The PDK used here is IHP SG13G2 with a modified .lib file: the timing, capacitance and power values were changed, while the .lef, .gds and wire RC files are unchanged. All results below are for the modified .lib, and differ from what the original PDK gives.

$ cat src/rtl/lfa_pkg.sv
// ---------------------------------------------------------------------------
// lfa_pkg
// Shared definitions for the line-follower ADC reader:
//   - FSM state encoding for the SPI frame sequencer
//   - sensor channel indices LEFT / MID / RIGHT
//   - ADC128S022 bit positions within a 16-bit SPI frame
//   - helpers: channel rotation, address bit lookup, first-order filter step
// ---------------------------------------------------------------------------
package lfa_pkg;

  typedef enum logic [1:0] {
    IDLE,
    SETUP,
    SHIFT,
    GAP
  } state_t;

  typedef enum logic [1:0] {
    LEFT,
    MID,
    RIGHT
  } ch_t;

  localparam int         FRAME_BITS   = 16;
  localparam logic [3:0] ADDR_K_FIRST = 4'd2;
  localparam logic [3:0] DATA_K_FIRST = 4'd4;
  localparam logic [3:0] LAST_K       = 4'(FRAME_BITS - 1);

  // Round-robin scan order: LEFT -> MID -> RIGHT -> LEFT.
  function automatic ch_t next_ch(input ch_t ch);
    case (ch)
      LEFT:    return MID;
      MID:     return RIGHT;
      default: return LEFT;
    endcase
  endfunction

  // DIN value for bit k: ADD2..ADD0 occupy three consecutive bits starting at
  // ADDR_K_FIRST. For k below ADDR_K_FIRST the subtraction wraps to a large
  // value and falls into the default.
  function automatic logic addr_bit(input logic [3:0] k, input logic [2:0] addr);
    logic [3:0] off;
    off = k - ADDR_K_FIRST;
    case (off)
      4'd0:    return addr[2];
      4'd1:    return addr[1];
      4'd2:    return addr[0];
      default: return 1'b0;
    endcase
  endfunction

  // out + ((new - out) >>> 2) with a signed 13-bit difference. The step never
  // overshoots the new sample, so the result stays within 0..4095.
  function automatic logic [11:0] avg_step(input logic [11:0] cur, input logic [11:0] smp);
    logic signed [12:0] diff;
    logic signed [12:0] step;
    logic signed [12:0] sum;
    diff = $signed({1'b0, smp}) - $signed({1'b0, cur});
    step = diff >>> 2;
    sum  = $signed({1'b0, cur}) + step;
    return sum[11:0];
  endfunction

endpackage

$ cat src/rtl/adc_sclk_gen.sv
// ---------------------------------------------------------------------------
// adc_sclk_gen
// Half-period counter that produces the SPI clock and one-cycle strobes that
// flag the clock on which sck will fall or rise.
// Ports:
//   clk      in   system clock
//   reset    in   synchronous active-high reset
//   run      in   1 = count and toggle; 0 = hold counter at 0 with sck high
//   sck      out  SPI clock, idles high
//   sck_fall out  sck goes low on this clock edge
//   sck_rise out  sck goes high on this clock edge
// ---------------------------------------------------------------------------
module adc_sclk_gen #(
  parameter int HALF = 8
) (
  input  logic clk,
  input  logic reset,
  input  logic run,
  output logic sck,
  output logic sck_fall,
  output logic sck_rise
);

  localparam int            CW   = (HALF > 1) ? $clog2(HALF) : 1;
  localparam logic [CW-1:0] LAST = CW'(HALF - 1);

  logic [CW-1:0] cnt_q;
  logic          sck_q;

  // Each half period lasts HALF clocks; sck toggles at the end of it.
  always_ff @(posedge clk) begin
    if (reset || !run) begin
      cnt_q <= '0;
      sck_q <= 1'b1;
    end else if (cnt_q == LAST) begin
      cnt_q <= '0;
      sck_q <= ~sck_q;
    end else begin
      cnt_q <= cnt_q + 1'b1;
    end
  end

  // The strobes are not gated by run directly (the FSM derives run from
  // sck_fall); while stopped the counter sits at 0, which never equals LAST
  // because HALF >= 2, so no strobe can fire.
  assign sck      = sck_q;
  assign sck_fall = (cnt_q == LAST) && sck_q;
  assign sck_rise = (cnt_q == LAST) && !sck_q;

endmodule

$ cat src/rtl/lfa_adc_reader.sv
// ---------------------------------------------------------------------------
// lfa_adc_reader
// SPI initiator for the ADC128S022. Scans the left, middle and right
// line-follower sensors round-robin and holds the latest 12-bit conversion of
// each in a register.
// Ports:
//   clk_50M       in   system clock
//   reset         in   synchronous active-high reset
//   enable        in   1 = scan continuously, 0 = stop after current frame
//   adc_cs_n      out  ADC chip select, active low
//   adc_sck       out  SPI clock, idles high
//   adc_din       out  ADC DIN (channel address bits)
//   adc_dout      in   ADC DOUT (conversion bits)
//   left          out  latest left-sensor conversion
//   middle        out  latest middle-sensor conversion
//   right         out  latest right-sensor conversion
//   sample_valid  out  one-cycle pulse when the triplet has been refreshed
// Build option:
//   LFA_AVG_EN  when defined, each output is a first-order low-pass filter of
//               the samples; otherwise each output is the raw sample.
// ---------------------------------------------------------------------------
module lfa_adc_reader
  import lfa_pkg::*;
#(
  parameter int CLK_DIV  = 16,
  parameter int CH_LEFT  = 3,
  parameter int CH_MID   = 2,
  parameter int CH_RIGHT = 1
) (
  input  logic        clk_50M,
  input  logic        reset,
  input  logic        enable,
  output logic        adc_cs_n,
  output logic        adc_sck,
  output logic        adc_din,
  input  logic        adc_dout,
  output logic [11:0] left,
  output logic [11:0] middle,
  output logic [11:0] right,
  output logic        sample_valid
);

  localparam int               H        = CLK_DIV / 2;
  localparam int               GAP_CLKS = 2 * H;
  localparam int               GAP_W    = $clog2(GAP_CLKS);
  localparam logic [GAP_W-1:0] GAP_LAST = GAP_W'(GAP_CLKS - 1);

  state_t             state_q, state_d;
  logic               run;
  logic               sck_fall, sck_rise;
  logic               last_fall;
  logic               cs_n_q;
  logic               din_q;
  logic [3:0]         bit_cnt_q;
  logic [GAP_W-1:0]   gap_cnt_q;
  ch_t                ch_q;
  ch_t                data_ch_q;
  logic               discard_q;
  logic               update_q;
  logic [11:0]        shift_q;
  logic [2:0]         cur_addr;
  logic [11:0]        wr_val;
  logic [11:0]        left_q, middle_q, right_q;
  logic               sample_valid_q;
`ifdef LFA_AVG_EN
  logic [2:0]         loaded_q;
  logic [11:0]        cur_out;
`endif

  adc_sclk_gen #(
    .HALF (H)
  ) u_sclk (
    .clk      (clk_50M),
    .reset    (reset),
    .run      (run),
    .sck      (adc_sck),
    .sck_fall (sck_fall),
    .sck_rise (sck_rise)
  );

  // The falling-edge slot after the k=15 high phase ends the shift: sck is
  // held high instead of falling, and the frame moves on to GAP.
  assign last_fall = (state_q == SHIFT) && sck_fall && (bit_cnt_q == LAST_K);

  always_ff @(posedge clk_50M) begin
    if (reset) begin
      state_q <= IDLE;
      cs_n_q  <= 1'b1;
    end else begin
      state_q <= state_d;
      cs_n_q  <= !((state_d == SETUP) || (state_d == SHIFT));
    end
  end

  // SETUP ends on the first sck fall (bit 0); GAP re-arms or parks in IDLE.
  always_comb begin
    state_d = state_q;
    run     = 1'b0;
    case (state_q)
      IDLE: begin
        if (enable) state_d = SETUP;
      end
      SETUP: begin
        run = 1'b1;
        if (sck_fall) state_d = SHIFT;
      end
      SHIFT: begin
        run = !last_fall;
        if (last_fall) state_d = GAP;
      end
      GAP: begin
        if (gap_cnt_q == GAP_LAST) state_d = enable ? SETUP : IDLE;
      end
      default: state_d = IDLE;
    endcase
  end

  always_comb begin
    cur_addr = 3'(CH_LEFT);
    case (ch_q)
      MID:     cur_addr = 3'(CH_MID);
      RIGHT:   cur_addr = 3'(CH_RIGHT);
      default: ;
    endcase
  end

  // Frame datapath. Data shifted in during a frame belongs to the channel
  // addressed in the previous frame (data_ch_q); the frame pointer advances
  // when the shift ends, which also clears the discard flag.
  always_ff @(posedge clk_50M) begin
    if (reset) begin
      bit_cnt_q <= '0;
      gap_cnt_q <= '0;
      ch_q      <= LEFT;
      data_ch_q <= LEFT;
      discard_q <= 1'b1;
      update_q  <= 1'b0;
      shift_q   <= '0;
      din_q     <= 1'b0;
    end else begin
      update_q <= 1'b0;
      if ((state_q == SETUP) && sck_fall) begin
        bit_cnt_q <= '0;
        din_q     <= 1'b0;
      end
      if (state_q == SHIFT) begin
        if (sck_rise) begin
          if (bit_cnt_q >= DATA_K_FIRST) shift_q <= {shift_q[10:0], adc_dout};
          if (bit_cnt_q == LAST_K) update_q <= 1'b1;
        end
        if (last_fall) begin
          din_q     <= 1'b0;
          gap_cnt_q <= '0;
          data_ch_q <= ch_q;
          ch_q      <= next_ch(ch_q);
          discard_q <= 1'b0;
        end else if (sck_fall) begin
          bit_cnt_q <= bit_cnt_q + 4'd1;
          din_q     <= addr_bit(bit_cnt_q + 4'd1, cur_addr);
        end
      end
      if (state_q == GAP) begin
        gap_cnt_q <= gap_cnt_q + 1'b1;
        if (state_d == IDLE) begin
          ch_q      <= LEFT;
          discard_q <= 1'b1;
        end
      end
    end
  end

`ifdef LFA_AVG_EN
  // The first sample of each channel after reset loads directly; later
  // samples are blended into the running value.
  always_comb begin
    cur_out = left_q;
    case (data_ch_q)
      MID:     cur_out = middle_q;
      RIGHT:   cur_out = right_q;
      default: ;
    endcase
    wr_val = loaded_q[data_ch_q] ? avg_step(cur_out, shift_q) : shift_q;
  end
`else
  assign wr_val = shift_q;
`endif

  // Result registers, written on the clock after the k=15 sample unless the
  // frame is a pipeline-fill frame.
  always_ff @(posedge clk_50M) begin
    if (reset) begin
      left_q         <= '0;
      middle_q       <= '0;
      right_q        <= '0;
      sample_valid_q <= 1'b0;
`ifdef LFA_AVG_EN
      loaded_q       <= '0;
`endif
    end else begin
      sample_valid_q <= 1'b0;
      if (update_q && !discard_q) begin
        case (data_ch_q)
          LEFT:  left_q   <= wr_val;
          MID:   middle_q <= wr_val;
          RIGHT: begin
            right_q        <= wr_val;
            sample_valid_q <= 1'b1;
          end
          default: ;
        endcase
`ifdef LFA_AVG_EN
        loaded_q[data_ch_q] <= 1'b1;
`endif
      end
    end
  end

  assign adc_cs_n     = cs_n_q;
  assign adc_din      = din_q;
  assign left         = left_q;
  assign middle       = middle_q;
  assign right        = right_q;
  assign sample_valid = sample_valid_q;

endmodule
$ cat config.mk
export PLATFORM = ihp-sg13g2
export DESIGN_NAME = lfa_adc_reader
export DESIGN_NICKNAME = d
export VERILOG_FILES = /design/src/rtl/lfa_pkg.sv /design/src/rtl/adc_sclk_gen.sv /design/src/rtl/lfa_adc_reader.sv
export SDC_FILE = /design/constraint.sdc
export NUM_CORES = 1
export LEC_CHECK = 0
export BUFFER_PORTS_ARGS = -buffer_cell sg13g2_buf_2
export CAP_MARGIN = 20
export CORE_MARGIN = 17
export CORE_UTILIZATION = 27
export DETAILED_ROUTE_END_ITERATION = 12
export GPL_TIMING_DRIVEN = 0
export LIB_FILES = /design/modified/sg13g2_stdcell_typ_1p20V_25C.lib
export PLACE_DENSITY = 0.54
export SLEW_MARGIN = 20
export SYNTH_ARGS = -nofsm -noshare
export SYNTH_HDL_FRONTEND = slang
export SYNTH_HIERARCHICAL = 1
export SYNTH_SLANG_ARGS = --single-unit
$ cat constraint.sdc
create_clock -name clk_50M -period 2.85 [get_ports clk_50M]
set_input_delay 0.285 -clock clk_50M [delete_from_list [all_inputs] [get_ports clk_50M]]
set_output_delay 0.285 -clock clk_50M [all_outputs]
set_load 0.01 [all_outputs]
$ cat ihp-sg13g2_excerpts/config.mk
# From ihp-sg13g2/config.mk (excerpt)
# A value set with ?= is a default, which the design's own settings replace.
export DONT_USE_CELLS += \
sg13g2_lgcp_1 \
sg13g2_sighold \
sg13g2_slgcp_1 \
sg13g2_dfrbp_2
export IO_PLACER_V ?= Metal2
export IO_PLACER_H ?= Metal3
export CORE_MARGIN ?= 17.5
export PLACE_DENSITY ?= 0.65
export MIN_ROUTING_LAYER    ?= Metal2
export MAX_ROUTING_LAYER    ?= Metal5
$ cat ihp-sg13g2_excerpts/tech.lef
# From ihp-sg13g2/lef/sg13g2_tech.lef (excerpt)
LAYER Metal1
  TYPE ROUTING ;
  DIRECTION HORIZONTAL ;
  PITCH 0.42 ;
  WIDTH 0.16 ;
END Metal1
LAYER Metal2
  TYPE ROUTING ;
  DIRECTION VERTICAL ;
  PITCH 0.48 ;
  WIDTH 0.20 ;
END Metal2
LAYER Metal3
  TYPE ROUTING ;
  DIRECTION HORIZONTAL ;
  PITCH 0.42 ;
  WIDTH 0.20 ;
END Metal3
LAYER Metal4
  TYPE ROUTING ;
  DIRECTION VERTICAL ;
  PITCH 0.48 ;
  WIDTH 0.20 ;
END Metal4
LAYER Metal5
  TYPE ROUTING ;
  DIRECTION HORIZONTAL ;
  PITCH 0.42 ;
  WIDTH 0.20 ;
END Metal5
# From ihp-sg13g2/lef/sg13g2_stdcell.lef (excerpt)
SITE CoreSite
  CLASS CORE ;
  SIZE 0.48 BY 3.78 ;
END CoreSite
$ cat ihp-sg13g2_excerpts/setRC.tcl
# From ihp-sg13g2/setRC.tcl (excerpt)
# Resistance in kohm and capacitance in pF, per um of wire. Final timing uses extracted values instead.
set_layer_rc -layer Metal2 -resistance 2.53519E-03 -capacitance 1.69121E-04
set_layer_rc -layer Metal3 -resistance 1.54329E-03 -capacitance 1.82832E-04
set_layer_rc -layer Metal4 -resistance 6.31424E-04 -capacitance 1.66454E-04
set_layer_rc -layer Metal5 -resistance 6.84051E-04 -capacitance 8.57431E-05
set_wire_rc -signal -resistance 2.07259E-03 -capacitance 1.73072E-04
set_wire_rc -clock -resistance 2.48603E-03 -capacitance 1.44812E-04
$ cat ihp-sg13g2_excerpts/modified/cells.lib
/* modified .lib (not the original values) */
/* Excerpt of the modified library that the flow read. It holds, for a selection of cell families,
   the type with the most total area after synthesis of the first run. It also covers part of the
   worst setup path after layout of the first run. Some of that path's arcs have their delay table,
   with only the index points near the path's slews and loads. Of an arc's conditions, only those
   that set its delay on the path are kept. Further tables are examples, with their first few index
   points only. Everything else is left out. */
/* /design/modified/sg13g2_stdcell_typ_1p20V_25C.lib (modified) */
library (sg13g2_stdcell_typ_1p20V_25C) {
  delay_model : table_lookup;
  capacitive_load_unit (1,pf);
  leakage_power_unit : "1pW";
  time_unit : "1ns";
  voltage_unit : "1V";
  nom_voltage : 1.2;
  power_lut_template (POWER_7x7ds1) {
    variable_1 : input_transition_time;
    variable_2 : total_output_net_capacitance;
  }
  lu_table_template (TIMING_DELAY_7x7ds1) {
    variable_1 : input_net_transition;
    variable_2 : total_output_net_capacitance;
  }
  power_lut_template (passive_POWER_7x1ds1) {
    variable_1 : input_transition_time;
  }
  cell (sg13g2_a21oi_1) {
    area : 9.072;
    cell_leakage_power : 81.2787;
    pin (Y) {
      direction : "output";
      function : "!((A1*A2)+B1)";
      max_capacitance : 0.3;
      timing () {
        related_pin : "A1";
        timing_sense : negative_unate;
        timing_type : combinational;
        cell_rise (TIMING_DELAY_7x7ds1) {
          index_1 ("0.0186, 0.0966");
          index_2 ("0.001, 0.0234");
          values ( \
            "0.0422192, 0.160833", \
            "0.065383, 0.190046" \
          );
        }
      }
      internal_power () {
        related_pin : "B1";
        rise_power (POWER_7x7ds1) {
          index_1 ("0.0186, 0.0966, 0.174");
          index_2 ("0.001, 0.0234");
          values ( \
            "0.00205045, 0.00245955", \
            "0.0019961, 0.00223201", \
            "0.0021369, 0.00216202" \
          );
        }
      }
    }
    pin (A1) {
      direction : "input";
      capacitance : 0.00349615;
    }
    pin (A2) {
      direction : "input";
      capacitance : 0.00353741;
    }
    pin (B1) {
      direction : "input";
      capacitance : 0.00333882;
    }
  }
  cell (sg13g2_and2_1) {
    area : 9.072;
    cell_leakage_power : 111.464;
    pin (X) {
      direction : "output";
      function : "(A*B)";
      max_capacitance : 0.3;
      timing () {
        related_pin : "A";
        timing_sense : positive_unate;
        timing_type : combinational;
        cell_rise (TIMING_DELAY_7x7ds1) {
          index_1 ("0.0186, 0.0966");
          index_2 ("0.001, 0.0234");
          values ( \
            "0.0437563, 0.0891541", \
            "0.0650016, 0.111042" \
          );
        }
      }
    }
    pin (A) {
      direction : "input";
      capacitance : 0.00272054;
    }
    pin (B) {
      direction : "input";
      capacitance : 0.00271365;
    }
  }
  cell (sg13g2_buf_1) {
    area : 7.2576;
    pin (X) {
      direction : "output";
      function : "A";
      max_capacitance : 0.3;
      timing () {
        related_pin : "A";
        timing_sense : positive_unate;
        timing_type : combinational;
        cell_rise (TIMING_DELAY_7x7ds1) {
          index_1 ("0.0186, 0.0966, 0.174");
          index_2 ("0.0234, 0.039");
          values ( \
            "0.140684, 0.193847", \
            "0.182058, 0.235307", \
            "0.20835, 0.261498" \
          );
        }
      }
    }
    pin (A) {
      direction : "input";
      capacitance : 0.00181071;
    }
  }
  cell (sg13g2_buf_8) {
    area : 23.5872;
    cell_leakage_power : 602.64;
    pin (X) {
      direction : "output";
      function : "A";
      max_capacitance : 2.4;
      timing () {
        related_pin : "A";
        timing_sense : positive_unate;
        timing_type : combinational;
        cell_rise (TIMING_DELAY_7x7ds1) {
          index_1 ("0.0966, 0.174");
          index_2 ("0.001, 0.1872");
          values ( \
            "0.114288, 0.204588", \
            "0.144297, 0.236992" \
          );
        }
      }
    }
    pin (A) {
      direction : "input";
      capacitance : 0.00685262;
    }
  }
  cell (sg13g2_dfrbpq_1) {
    area : 48.9888;
    cell_leakage_power : 495.201;
    pin (Q) {
      direction : "output";
      function : "IQ";
      max_capacitance : 0.3;
      timing () {
        related_pin : "CLK";
        timing_sense : non_unate;
        timing_type : rising_edge;
        cell_rise (TIMING_DELAY_7x7ds1) {
          index_1 ("0.0186, 0.0966");
          index_2 ("0.001, 0.0234");
          values ( \
            "0.140681, 0.1994", \
            "0.174495, 0.233732" \
          );
        }
      }
    }
    pin (CLK) {
      direction : "input";
      capacitance : 0.00307434;
      internal_power () {
        rise_power (passive_POWER_7x1ds1) {
          index_1 ("0.0186, 0.0966, 0.174");
          values ( \
            "0.0134771, 0.0130058, 0.013038" \
          );
        }
      }
    }
    pin (D) {
      direction : "input";
      capacitance : 0.00157578;
    }
    pin (RESET_B) {
      direction : "input";
      capacitance : 0.00564619;
    }
    ff (IQ,IQN) {
      clear : "RESET_B'";
      clocked_on : "CLK";
      next_state : "D";
    }
  }
  cell (sg13g2_inv_1) {
    area : 5.4432;
    cell_leakage_power : 47.8824;
    pin (Y) {
      direction : "output";
      function : "!(A)";
      max_capacitance : 0.3;
      timing () {
        related_pin : "A";
        timing_sense : negative_unate;
        timing_type : combinational;
        cell_rise (TIMING_DELAY_7x7ds1) {
          index_1 ("0.0186, 0.0966, 0.174");
          index_2 ("0.001, 0.0234, 0.039");
          values ( \
            "0.0172743, 0.0713134, 0.107635", \
            "0.0334601, 0.106998, 0.144767", \
            "0.0415458, 0.135265, 0.177439" \
          );
        }
      }
    }
    pin (A) {
      direction : "input";
      capacitance : 0.00335492;
    }
  }
  cell (sg13g2_mux2_1) {
    area : 18.144;
    cell_leakage_power : 258.656;
    pin (X) {
      direction : "output";
      function : "(!S*A0)+(S*A1)";
      max_capacitance : 0.3;
      timing () {
        related_pin : "S";
        timing_sense : negative_unate;
        timing_type : combinational;
        when : "(A0 * !A1)";
        cell_fall (TIMING_DELAY_7x7ds1) {
          index_1 ("0.174, 0.3294");
          index_2 ("0.001, 0.0234");
          values ( \
            "0.150747, 0.202139", \
            "0.17455, 0.226015" \
          );
        }
      }
    }
    pin (A0) {
      direction : "input";
      capacitance : 0.00325324;
    }
    pin (A1) {
      direction : "input";
      capacitance : 0.00337499;
    }
    pin (S) {
      direction : "input";
      capacitance : 0.00590886;
    }
  }
  cell (sg13g2_nand2_1) {
    area : 7.2576;
    cell_leakage_power : 83.683;
    pin (Y) {
      direction : "output";
      function : "!(A*B)";
      max_capacitance : 0.3;
      internal_power () {
        related_pin : "B";
        rise_power (POWER_7x7ds1) {
          index_1 ("0.0186, 0.0966, 0.174");
          index_2 ("0.001, 0.0234");
          values ( \
            "0.00151534, 0.00162995", \
            "0.00139683, 0.0015242", \
            "0.00148721, 0.0014763" \
          );
        }
      }
    }
    pin (A) {
      direction : "input";
      capacitance : 0.00271277;
    }
    pin (B) {
      direction : "input";
      capacitance : 0.00279943;
    }
  }
  cell (sg13g2_nand3b_1) {
    area : 12.7008;
    pin (Y) {
      direction : "output";
      function : "!(!A_N*B*C)";
      max_capacitance : 0.3;
      timing () {
        related_pin : "B";
        timing_sense : negative_unate;
        timing_type : combinational;
        cell_fall (TIMING_DELAY_7x7ds1) {
          index_1 ("0.174, 0.3294");
          index_2 ("0.0234, 0.039, 0.0648");
          values ( \
            "0.19021, 0.260892, 0.375607", \
            "0.229933, 0.305973, 0.42401" \
          );
        }
      }
    }
    pin (A_N) {
      direction : "input";
      capacitance : 0.00208921;
    }
    pin (B) {
      direction : "input";
      capacitance : 0.0027947;
    }
    pin (C) {
      direction : "input";
      capacitance : 0.00281045;
    }
  }
  cell (sg13g2_nor2_1) {
    area : 7.2576;
    cell_leakage_power : 81.265;
    pin (Y) {
      direction : "output";
      function : "!(A+B)";
      max_capacitance : 0.3;
      timing () {
        related_pin : "B";
        timing_sense : negative_unate;
        timing_type : combinational;
        cell_rise (TIMING_DELAY_7x7ds1) {
          index_1 ("0.0186, 0.0966, 0.174");
          index_2 ("0.001, 0.0234, 0.039");
          values ( \
            "0.0435958, 0.206497, 0.317312", \
            "0.0717315, 0.249921, 0.360859", \
            "0.0869293, 0.290832, 0.403353" \
          );
        }
      }
    }
    pin (A) {
      direction : "input";
      capacitance : 0.00334475;
    }
    pin (B) {
      direction : "input";
      capacitance : 0.00321097;
    }
  }
  cell (sg13g2_o21ai_1) {
    area : 9.072;
    cell_leakage_power : 87.3816;
    pin (Y) {
      direction : "output";
      function : "!((A1+A2)*B1)";
      max_capacitance : 0.3;
      timing () {
        related_pin : "A1";
        timing_sense : negative_unate;
        timing_type : combinational;
        cell_rise (TIMING_DELAY_7x7ds1) {
          index_1 ("0.0186, 0.0966");
          index_2 ("0.001, 0.0234");
          values ( \
            "0.0588205, 0.196792", \
            "0.0839065, 0.225308" \
          );
        }
      }
    }
    pin (A1) {
      direction : "input";
      capacitance : 0.00306811;
    }
    pin (A2) {
      direction : "input";
      capacitance : 0.00303995;
    }
    pin (B1) {
      direction : "input";
      capacitance : 0.00292076;
    }
  }
  cell (sg13g2_or4_1) {
    area : 14.5152;
    cell_leakage_power : 91.8407;
    pin (X) {
      direction : "output";
      function : "(A+B+C+D)";
      max_capacitance : 0.3;
      timing () {
        related_pin : "A";
        timing_sense : positive_unate;
        timing_type : combinational;
        cell_rise (TIMING_DELAY_7x7ds1) {
          index_1 ("0.0186, 0.0966");
          index_2 ("0.001, 0.0234, 0.039");
          values ( \
            "0.0641725, 0.130331, 0.172307", \
            "0.105098, 0.171112, 0.213102" \
          );
        }
      }
    }
    pin (A) {
      direction : "input";
      capacitance : 0.00248434;
    }
    pin (B) {
      direction : "input";
      capacitance : 0.00239726;
    }
    pin (C) {
      direction : "input";
      capacitance : 0.00236581;
    }
    pin (D) {
      direction : "input";
      capacitance : 0.002287;
    }
  }
  cell (sg13g2_tiehi) {
    area : 7.2576;
    cell_leakage_power : 37.743;
    pin (L_HI) {
      direction : "output";
      function : "1";
    }
  }
  cell (sg13g2_xnor2_1) {
    area : 14.5152;
    cell_leakage_power : 118.808;
    pin (Y) {
      direction : "output";
      function : "!(A^B)";
      max_capacitance : 0.3;
      timing () {
        related_pin : "A";
        timing_sense : non_unate;
        timing_type : combinational;
        cell_rise (TIMING_DELAY_7x7ds1) {
          index_1 ("0.0186, 0.0966");
          index_2 ("0.001, 0.0234, 0.039");
          values ( \
            "0.0473246, 0.162181, 0.240422", \
            "0.0712859, 0.190167, 0.268725" \
          );
        }
      }
    }
    pin (A) {
      direction : "input";
      capacitance : 0.00556557;
    }
    pin (B) {
      direction : "input";
      capacitance : 0.00503743;
    }
  }
}
The following results are with the modified .lib, not the original.
== Word level (Yosys, flattened, before mapping) ==
Cells that the tools add are included.

* $add $sub $neg: 4
* Order comparisons: 1
* Equal/unequal tests: 14
* Mux-type cells: 31
* Bitwise operators: 4
* Reduce and logical (&&, ||, !) cells: 29

{| class="wikitable"
|+ Operators with widths
! kind !! count
|-
| 4-bit two-way mux || 7
|-
| 2-bit two-way mux || 8
|-
| 1-bit two-way mux || 11
|-
| 2-bit == test (second input constant) || 5
|-
| 2-bit AND reduction || 5
|-
| 4-bit by 1-bit adder with 4-bit output (second input constant) || 2
|-
| 2-bit by 1-bit == test with 1-bit output (second input constant) || 4
|-
| 4-bit == test (second input constant) || 2
|-
| 2-bit logical NOT || 4
|-
| 2-bit case mux with 2 select lines || 2
|-
| 2-bit case mux with 4 select lines || 1
|-
| 1-bit logical AND || 6
|-
| 1-bit logical NOT || 5
|-
| 4-bit by 1-bit == test with 1-bit output (second input constant) || 1
|-
| 4-bit by 2-bit == test with 1-bit output (second input constant) || 1
|-
| 4-bit by 3-bit >= comparator with 1-bit output (second input constant) || 1
|-
| 4-bit logical NOT || 1
|-
| 1-bit NOT || 4
|-
| 2-bit nonzero test || 2
|-
| 2-bit OR reduction || 2
|-
| 4-bit by 2-bit subtractor with 4-bit output (second input constant) || 1
|-
| 3-bit by 1-bit adder with 3-bit output (second input constant) || 1
|-
| 3-bit == test (second input constant) || 1
|-
| 1-bit case mux with 3 select lines || 1
|-
| 4 further kinds || 5
|}

* Flip-flop bits (word level): 71
* Bits of input ports: 4
* Output and inout bits: 40
* Logic and storage cells: 99

== Longest topological paths before layout ==
Gate-level depths: netlist of the first run.

* Depth after elaboration: 9
* Gate-level depth with buffers: 8
* Depth with buffers taken out: 7

== Hierarchy ==
The synthesis of the first run kept the hierarchy.

{| class="wikitable"
|+ Modules (own cells, without submodules)
! module !! times used !! cells each !! area each (sq um) !! sequential area each (sq um)
|-
| lfa_adc_reader || 1 || 329 || 5,610.1 || 3,282.2
|-
| adc_sclk_gen || 1 || 18 || 324.8 || 196.0
|}

== Worst setup path after synthesis of the first run ==
Ideal clock, no wire load.

* Path kind: register to register
* Start: register u_sclk.cnt_q[0]
* End: register data_ch_q[0]
* Setup time: 114 ps
* Data arrival time: 1,024 ps
* Required time: 2,736 ps
* Setup slack: 1,712 ps
* Stages on the path, launching flop included: 8
* Path buffers: 1
* Clock period less this slack: 1,138 ps
* Path through: dfrbpq_1 > nand3_1 > nor2_1 > buf_8 > nand3b_1 > nor2_2 > mux2_1 > nor2_1

* Longest elaborated chain between the ends: 5

{| class="wikitable"
|+ Ends and longest elaborated chain
! item !! line !! RTL
|-
| from (decl) || adc_sclk_gen.sv:27 || <nowiki>logic [CW-1:0] cnt_q;</nowiki>
|-
| from (signal assigned) || adc_sclk_gen.sv:39 || <nowiki>cnt_q <= cnt_q + 1'b1;</nowiki>
|-
| 3-bit == test || adc_sclk_gen.sv:47 || <nowiki>assign sck_fall = (cnt_q == LAST) && sck_q;</nowiki>
|-
| 1-bit logical AND || adc_sclk_gen.sv:47 ||
|-
| named net sck_fall || lfa_adc_reader.sv:50 || <nowiki>logic sck_fall, sck_rise;</nowiki>
|-
| 1-bit logical AND (2 in a row) || lfa_adc_reader.sv:83 || <nowiki>assign last_fall = (state_q == SHIFT) && sck_fall && (bit_cnt_q == LAST_K);</nowiki>
|-
| 2-bit AND reduction (no line) || -- ||
|-
| to (signal assigned) || lfa_adc_reader.sv:154 || <nowiki>data_ch_q <= ch_q;</nowiki>
|-
| to (decl) || lfa_adc_reader.sv:57 || <nowiki>ch_t data_ch_q;</nowiki>
|}

The timed path passes the listed nets, and every way through them passes these cells.
A chain may end at the register's enable or synchronous reset.

== Worst setup path after layout of the first run ==
Same ends and word-level chain as after synthesis.

== The excerpt's cells in the synthesized netlist of the first run ==
{| class="wikitable"
|+ Cells by type
! cell !! count !! total area (sq um)
|-
| dfrbpq_1 || 71 || 3,478.2
|-
| nand2_1 || 104 || 754.8
|-
| a21oi_1 || 57 || 517.1
|-
| buf_8 || 5 || 117.9
|-
| and2_1 || 11 || 99.8
|-
| mux2_1 || 5 || 90.7
|-
| nor2_1 || 10 || 72.6
|-
| o21ai_1 || 8 || 72.6
|-
| buf_1 || 8 || 58.1
|-
| nand3b_1 || 4 || 50.8
|-
| inv_1 || 8 || 43.5
|-
| or4_1 || 2 || 29.0
|-
| tiehi || 2 || 14.5
|-
| xnor2_1 || 1 || 14.5
|-
| other types (17) || 51 || 520.7
|-
| all cells || 347 || 5,934.9
|}

== Worst setup path after layout of the first run, arc by arc ==
Loads are pin plus wire capacitance. Wire resistance can move a delay away from a plain table lookup.

* Path kind: register to register
* Launch clock arrival: 0.3316 ns

{| class="wikitable"
|+ Arcs
! cell !! arc !! edges !! input wire delay (ns) !! input slew (ns) !! fanout !! load (pF) !! cell delay (ns) !! arrival at the output (ns)
|-
| dfrbpq_1 || CLK -> Q || rise -> rise || 0.0000 || 0.0343 || 4 || 0.0186 || 0.1936 || 0.5253
|-
| nand3_1 || A -> Y || rise -> fall || 0.0002 || 0.0749 || 3 || 0.0148 || 0.1121 || 0.6375
|-
| nor2_1 || B -> Y || fall -> rise || 0.0001 || 0.1078 || 1 || 0.0101 || 0.1476 || 0.7853
|-
| buf_8 || A -> X || rise -> rise || 0.0002 || 0.1350 || 3 || 0.0177 || 0.1373 || 0.9228
|-
| buf_1 || A -> X || rise -> rise || 0.0002 || 0.0338 || 8 || 0.0374 || 0.1960 || 1.1190
|-
| nand3b_1 || B -> Y || rise -> fall || 0.0004 || 0.1921 || 5 || 0.0304 || 0.2264 || 1.3458
|-
| nor2_2 || B -> Y || fall -> rise || 0.0002 || 0.2044 || 7 || 0.0400 || 0.2779 || 1.6238
|-
| mux2_1 || S -> X || rise -> fall || 0.0007 || 0.2436 || 1 || 0.0043 || 0.1690 || 1.7936
|-
| nor2_1 || B -> Y || fall -> rise || 0.0000 || 0.0301 || 1 || 0.0026 || 0.0597 || 1.8533
|}

* Data arrival time: 1.8533 ns
* Required time: 3.0665 ns
* Setup slack: 1.2132 ns

The following results are with the modified .lib, not the original.
==> results by group, run 1 <==
Run status
  • Status: finished, violations left
  • Failing checks: max-fanout violations

GRT
  • First-pass GRT wire length: between 15000 and 20000 µm
  • Number of global-route vias before repair: between 2000 and 3000
  • Initial antenna violation count: 0
  • GRT Resource Usage Total: 4.950%
  • Largest net degree at the start of global routing: 17
  • Grt ovf: 0

Floorplan
  • Starting density of the core: 27.95%
  • Die Footprint: 33220 µm²
  • Ports: between 40 and 50
  • Die width: 182.3 µm
  • Core ar.: 21240 µm²
  • Site row count: 38
  • Tapcells: 0
  • Die Ht: roughly 180 µm

Clock network
  • Resized cells post-CTS: 0
  • Setup Fix Bufs, Post-CTS: 0
  • Latest clock arrival within the worst-skew pair: between 0.3 and 0.4 ns
  • Clk sinks: 71
  • Clk pin slew, worst setup/hold paths: 0.03 ns
  • H-tree Lvls: 4
  • Num CTS Buffers: 17
  • CTS Hold Bufs: 0
  • Clock buffer depth: 2
  • CTS Root Cell: buf_8
  • CTS tree: done

Critical path
  • Critical Path Source: u_sclk/cnt_q[0]
  • Critical R2R Capture: data_ch_q[0]
  • CP arrival: about 1.9 ns
  • Most frequent CP cell: nor2_1
  • Crit end category: flop
  • Critical-path top delay cell: nor2_2
  • CP peak stage delay: between 0.2 and 0.3 ns
  • Buffers & Inverters on Critical Path: 2
  • Worst setup SP type: flop
  • Critical-path cell list: nand3_1 > nor2_1 > buf_8 > buf_1 > nand3b_1 > nor2_2 > mux2_1 > nor2_1
  • WP data required: around 3.1 ns
  • RR Startpoint: u_sclk/cnt_q[0]
  • Worst-path fanout max: 8
  • CP delay by family, top: simple AND/OR/NAND/NOR gates
  • R2R Setup Slk: 1.21 ns
  • R2R cell count: 8
  • Kind of critical path: flop to flop

Yosys
  • List of most frequent post-synthesis cells: nand2_1, dfrbpq_1, a21oi_1, and2_1, nor2_1
  • Post-synth top area share: 58.61%
  • Post-Syn Area: 5935 µm²
  • Sequential area share after synthesis: 58.61%
  • Cells after synthesis: ~350
  • Largest area contributor in the netlist: dfrbpq_1
  • Largest cells by area after synthesis: dfrbpq_1, nand2_1, a21oi_1, buf_8, and2_1
  • Average cell area after synthesis: around 17 µm²
  • Warning count from the yosys run: 4
  • Synth Register Bits: 71
  • Top-count cell post-synth: nand2_1
  • Top_reg_cell synth: dfrbpq_1
  • Distinct cells, synth: 31

Placement
  • Detailed Place HPWL: 8940 µm
  • PortBufs: 43
  • GPL Wtd Cong: roughly 0.46
  • Placement Setup Slack: ~1.2 ns

Finish
  • Sequential standard cell area: about 3500 µm²
  • Antenna diodes: 0
  • Area growth, synth to finish: 30.54%
  • Final Core Density: 36.48%
  • Multi-input gate area: around 2200 µm²
  • Fillers: between 1000 and 1500
  • Nets@finish: ~500
  • Share of layout cells above drive strength 1: between 10 and 15%

Detailed routing
  • Final WL: between 10000 and 15000 µm
  • Metal4 routed WL: 106 µm
  • DRT iter0 DRCs: between 100 and 150
  • WL Metal3: 5252 µm
  • DR WL/cell: approximately 23 µm
  • # DRC: 0
  • Vias: 2649
  • Final ANT Viol Nets: 0
  • Uppermost routed layer: Metal4
  • WL Metal2: between 6000 and 7000 µm
  • First-pass DRT Iterations: 4
  • Vias per std cell: 5.277

Run
  • Max-cap violations: 0

Hold path
  • Hold Crit Start: adc_dout
  • Tightest Hold Check Type: primary input to flop
  • Hold path depth: 3
  • Worst hold path endpoint: shift_q[0]

STA
  • Max Slew Vio Count: 0
  • Final min period: 1.637 ns
  • Slew margin rel.: 88.84%
  • Peak Freq: 0.6109 GHz
  • Final Cycle Share: between 50% and 60%
  • Clk_skew: 0.01272 ns
  • Hold Violations, Final: 0
  • Setup TNS after final layout: 0 ns
  • RSZ-0062 raised after global routing: false
  • Actual transition at the worst max-transition pin: 0.2797 ns
  • PnR worst setup slack: ~1.2 ns
  • # setup viols final: 0
  • Max-fanout violation count: 1

Power and ir drop
  • Clock power share: 39.9%
  • P_sw: 0.0003656 W
  • Switching Share: a little over an eighth
  • Leakage power: between 500 and 600 nW
  • Maximum VDD drop: 4.207 mV
  • PD cells: 361.3 nW/µm²
  • Seq pwr share: between 50% and 60%
  • Combinational share of power: around 1.5%
  • Pint: about 0.0024 W
[worst max-delay path by stage]
stage / to / slack, ns / cells after the start
after detailed placement: data_ch_q[0] / 1.23 / 8
final: data_ch_q[0] / 1.21 / 8
after CTS: data_ch_q[0] / 1.21 / 8
after global placement: data_ch_q[0] / 1.50 / 7
after floorplan: data_ch_q[0] / 1.71 / 7
after global routing: data_ch_q[0] / 1.05 / 8
[registers in the layout, indices dropped and copies added, names as in the netlist, 2 cells and up]
name and cells:
state_q 2, shift_q 12, gap_cnt_q 4, right 12, ch_q 2, middle 12, left 12, u_sclk/cnt_q 3
bit_cnt_q 4, data_ch_q 2
[cell usage in the layout (no fill, tap or decap), types with 2 or more instances in the layout]
| cell type | n |
|---|---|
| a21o_1 | 2 |
| a21oi_1 | 57 |
| a221oi_1 | 2 |
| and2_1 | 11 |
| and3_1 | 2 |
| buf_1 | 25 |
| buf_16 | 16 |
| buf_2 | 49 |
| buf_8 | 6 |
| dfrbpq_1 | 71 |
| inv_1 | 17 |
| mux2_1 | 5 |
| nand2_1 | 104 |
| nand2b_1 | 7 |
| nand3_1 | 4 |
| nand3b_1 | 4 |
| nand4_1 | 4 |
| nor2_1 | 10 |
| nor2_2 | 2 |
| nor2b_1 | 8 |
| nor3_1 | 7 |
| o21ai_1 | 8 |
| or4_1 | 2 |
| tiehi | 71 |
[layer usage]
metal	up-vias	GRT usage, %
Metal3	20	8.122
Metal4	0	0
Metal2	1190	12.11
Metal1	1439	-
Metal5	-	0
[through the flow]
| stage | total power [W] | hold WS, ns | area [µm²] | std cells |
|---|---|---|---|---|
| 2_1_floorplan | 0.001688 | 0.2469 | 6436 | 416 |
| 4_1_cts | 0.002823 | 0.1273 | 7747 | 502 |
| 6_report | 0.002799 | 0.1356 | 7747 | 502 |
| 3_5_place_dp | 0.001700 | 0.2413 | 6949 | 476 |
| 5_1_grt | 0.002872 | 0.1420 | 7747 | 502 |
| 3_3_place_gp | 0.001697 | 0.2391 | 6826 | 459 |
[kinds of logic after synthesis]
kind of cell           after synthesis  share of synthesized area (%)
AO/OA/AOI/OAI                       70                          11.04
XOR/XNOR                             2                         0.4892
buffers and inverters               28                          4.861
flip-flops                          71                          58.61
multiplexers                         5                          1.529
other                                2                         0.2446
AND/OR/NAND/NOR                    169                          23.23
[power groups by stage]
stage	clock network (W)	registers, W	logic [W]
after floorplan	0	0.00166	0.0000278
after global placement	0	0.00166	0.0000370
after detailed placement	0	0.00166	0.0000401
after CTS	0.00114	0.00164	0.0000403
after global routing	0.00118	0.00164	0.0000473
final	0.00112	0.00164	0.0000411
[final cells by class]
type	instances	area share [%]
clock buffer	17	9.672
tie	71	6.651
inverter	8	0.5621
timing repair buffer	60	6.628
sequential	71	44.89
buffer	20	3.162
multi-input combinational	246	27.80
clock inverter	9	0.6323
[worst register-to-register path: stages, from the launching register on]
cell	delay (ns)
dfrbpq_1	0.19
nand3_1	0.11
nor2_1	0.15
buf_8	0.14
buf_1	0.20
nand3b_1	0.23
nor2_2	0.28
mux2_1	0.17
nor2_1	0.06
(Power assumes the default switching activity.)
==> run 2, diff against run 1 <==
- PLACE_DENSITY: 0.54 -> 0.55
- clock period: 2.85 -> 1.47 ns (I/O delays scaled with it)
The following results are with the modified .lib, not the original.
==> results by group, run 2 (synthesis results as in run 1) <==
Critical path
  • Kind of critical path: flop to flop
  • Worst-path fanout max: 8 (unchanged)
  • Crit end category: flop
  • Worst setup SP type: flop
  • CP arrival: 1.60 ns (-0.25 ns)
  • WP data required: 1.70 ns (-1.37 ns)

Placement
  • GPL Wtd Cong: 0.4618 (+0.26%)
  • PortBufs: 43 (unchanged)
  • Detailed Place HPWL: 8852 µm (-0.98%)
  • Placement Setup Slack: -0.09871 ns (-1.333 ns)
  • Placed Area: 6949 µm² (unchanged)

Floorplan
  • Die width: 182.3 µm (unchanged)
  • Ports: 44 (unchanged)
  • Core ar.: 21240 µm² (unchanged)
  • Die Ht: 182.3 µm (unchanged)
  • Site row count: 38 (unchanged)
  • Tapcells: 0 (unchanged)
  • Die Footprint: 33220 µm² (unchanged)
  • Starting density of the core: 27.95% (unchanged)

Detailed routing
  • Vias: 2679 (+1.1%)
  • DRT iter0 DRCs: 68 (-45%)
  • Final WL: 11590 µm (+1.0%)
  • DR WL/cell: 22.63 µm (-0.93%)
  • First-pass DRT Iterations: 4 (unchanged)
  • Final ANT Viol Nets: 0 (unchanged)
  • Vias per std cell: 5.232 (-0.84%)
  • # DRC: 0 (unchanged)

STA
  • Final min period: 1.367 ns (-0.2695 ns)
  • Final Cycle Share: 93.01% (+36 points)
  • Clk_skew: 0.005014 ns (-0.007709 ns)
  • # setup viols final: 0 (unchanged)
  • Slew margin rel.: 88.98% (+0.14 points)
  • Max-fanout violation count: 1 (unchanged)
  • PnR worst setup slack: 0.1027 ns (-1.111 ns)
  • Max Slew Vio Count: 0 (unchanged)
  • Peak Freq: 0.7314 GHz (+20%)
  • Actual transition at the worst max-transition pin: 0.2763 ns (-0.003463 ns)
  • Fin Hold WS: 0.02883 ns (-0.1068 ns)
  • Hold Violations, Final: 0 (unchanged)

GRT
  • Grt ovf: 0 (unchanged)
  • Number of global-route vias before repair: 2849 (+3.1%)
  • GRT Resource Usage Total: 4.973% (+0.024 points)
  • Largest net degree at the start of global routing: 17 (unchanged)
  • First-pass GRT wire length: 18350 µm (+1.1%)
  • Initial antenna violation count: 0 (unchanged)

Finish
  • Share of layout cells above drive strength 1: 15.82% (+0.88 points)
  • Nets@finish: 509 (+2.0%)
  • Area growth, synth to finish: 32.25%
  • Multi-input gate area: 2161 µm² (+0.34%)
  • Antenna diodes: 0 (unchanged)
  • Final Core Density: 36.96% (+0.48 points)
  • Leading cell type in the layout, fill and taps excluded: nand2_1
  • Final Cell Area: 7849 µm² (+1.3%)
  • Fillers: 1363 (-0.37%)
  • Sequential standard cell area: 3480 µm² (about the same)
  • Most frequent cells in the layout: nand2_1, tiehi, dfrbpq_1

Power and ir drop
  • PD cells: 692.4 nW/µm² (+92%)
  • Pint: 0.004719 W (+94%)
  • Leakage power: 595.8 nW (about the same)
  • Seq pwr share: 58.6% (about the same)
  • Maximum VDD drop: 8.924 mV (+110%)
  • Clock power share: 39.9% (about the same)
  • Switching Share: 13.16% (+0.10 points)
  • P_sw: 0.0007152 W (+96%)
  • Total Power: 0.005435 W (+94%)
  • Combinational share of power: 1.5% (about the same)

Run status
  • Status: finished, violations left
  • Failing checks: max-fanout violations

Hold path
  • Tightest Hold Check Type: primary input to flop

Clock network
  • Num CTS Buffers: 17 (unchanged)
  • CTS tree: done
  • Latest clock arrival within the worst-skew pair: 0.34 ns (about the same)
  • Clk sinks: 71 (unchanged)
  • H-tree Lvls: 4 (unchanged)
  • CTS Root Cell: buf_8
  • Clk pin slew, worst setup/hold paths: 0.04 ns (about the same)
  • Clock buffer depth: 2 (unchanged)

Run
  • Max-cap violations: 0 (unchanged)
-- run 2: final cells by class --
| type | instances | share of cell area [%] |
|---|---|---|
| Clock buffer | 17 | 9.547 |
| Timing Repair Buffer | 70 | 7.721 |
| Buffer | 20 | 3.121 |
| Tie cell | 71 | 6.565 |
| Clock inverter | 9 | 0.6241 |
| Inverter | 8 | 0.5548 |
| Multi-Input combinational cell | 246 | 27.53 |
| Sequential cell | 71 | 44.34 |
-- run 2: metal layers --
layer / part of all wire [%] / vias to the layer above / wire length (µm) / track usage [%]
Metal5: 0 / - / 0 / 0
Metal4: 0.98 / 0 / 114 / 0
Metal3: 44 / 25 / 5080 / 7.998
Metal2: 55 / 1190 / 6391 / 12.38
Metal1: - / 1464 / - / -
-- run 2: what timing repair did --
item	in CTS	in global routing
hold buffers	1	0
endpoints found under the hold margin	1	0
resized for setup	0	6
setup endpoints to repair	7	23
pin swaps	2	3
setup buffers	5	4
gates cloned	0	0
-- run 2: path summary, 6_finish.rpt --
check,from,to,slack [ns],cells past startpoint
min,reset,gap_cnt_q[3],0.03,3
max reg2reg,u_sclk/cnt_q[1],u_sclk/sck,0.10,11
max,u_sclk/cnt_q[1],u_sclk/sck,0.10,11
min reg2reg,adc_din,adc_din,0.25,2
-- run 2: power groups by stage --
stage | sequential, W | clock [W] | combinational (W)
after floorplan | 0.00322 | 0 | 0.0000539
after global placement | 0.00322 | 0 | 0.0000718
after detailed placement | 0.00322 | 0 | 0.0000781
after CTS | 0.00318 | 0.00222 | 0.0000802
after global routing | 0.00318 | 0.00230 | 0.0000935
final | 0.00318 | 0.00217 | 0.0000822
-- run 2: stage by stage --
step                        TNS, ns  cells
after floorplan                   0    416
after global placement            0    459
after detailed placement    -0.2698    476
after CTS                         0    508
after global routing      -0.001415    512
final                             0    512
-- run 2: critical path, stage by stage, from the launching register on --
cell	delay [ns]
dfrbpq_1	0.18
nand3_1	0.12
nor2_2	0.11
buf_8	0.11
buf_4	0.13
nand3b_1	0.11
buf_2	0.14
buf_1	0.08
o21ai_1	0.07
nand2b_1	0.05
nand2b_1	0.07
or3_1	0.09
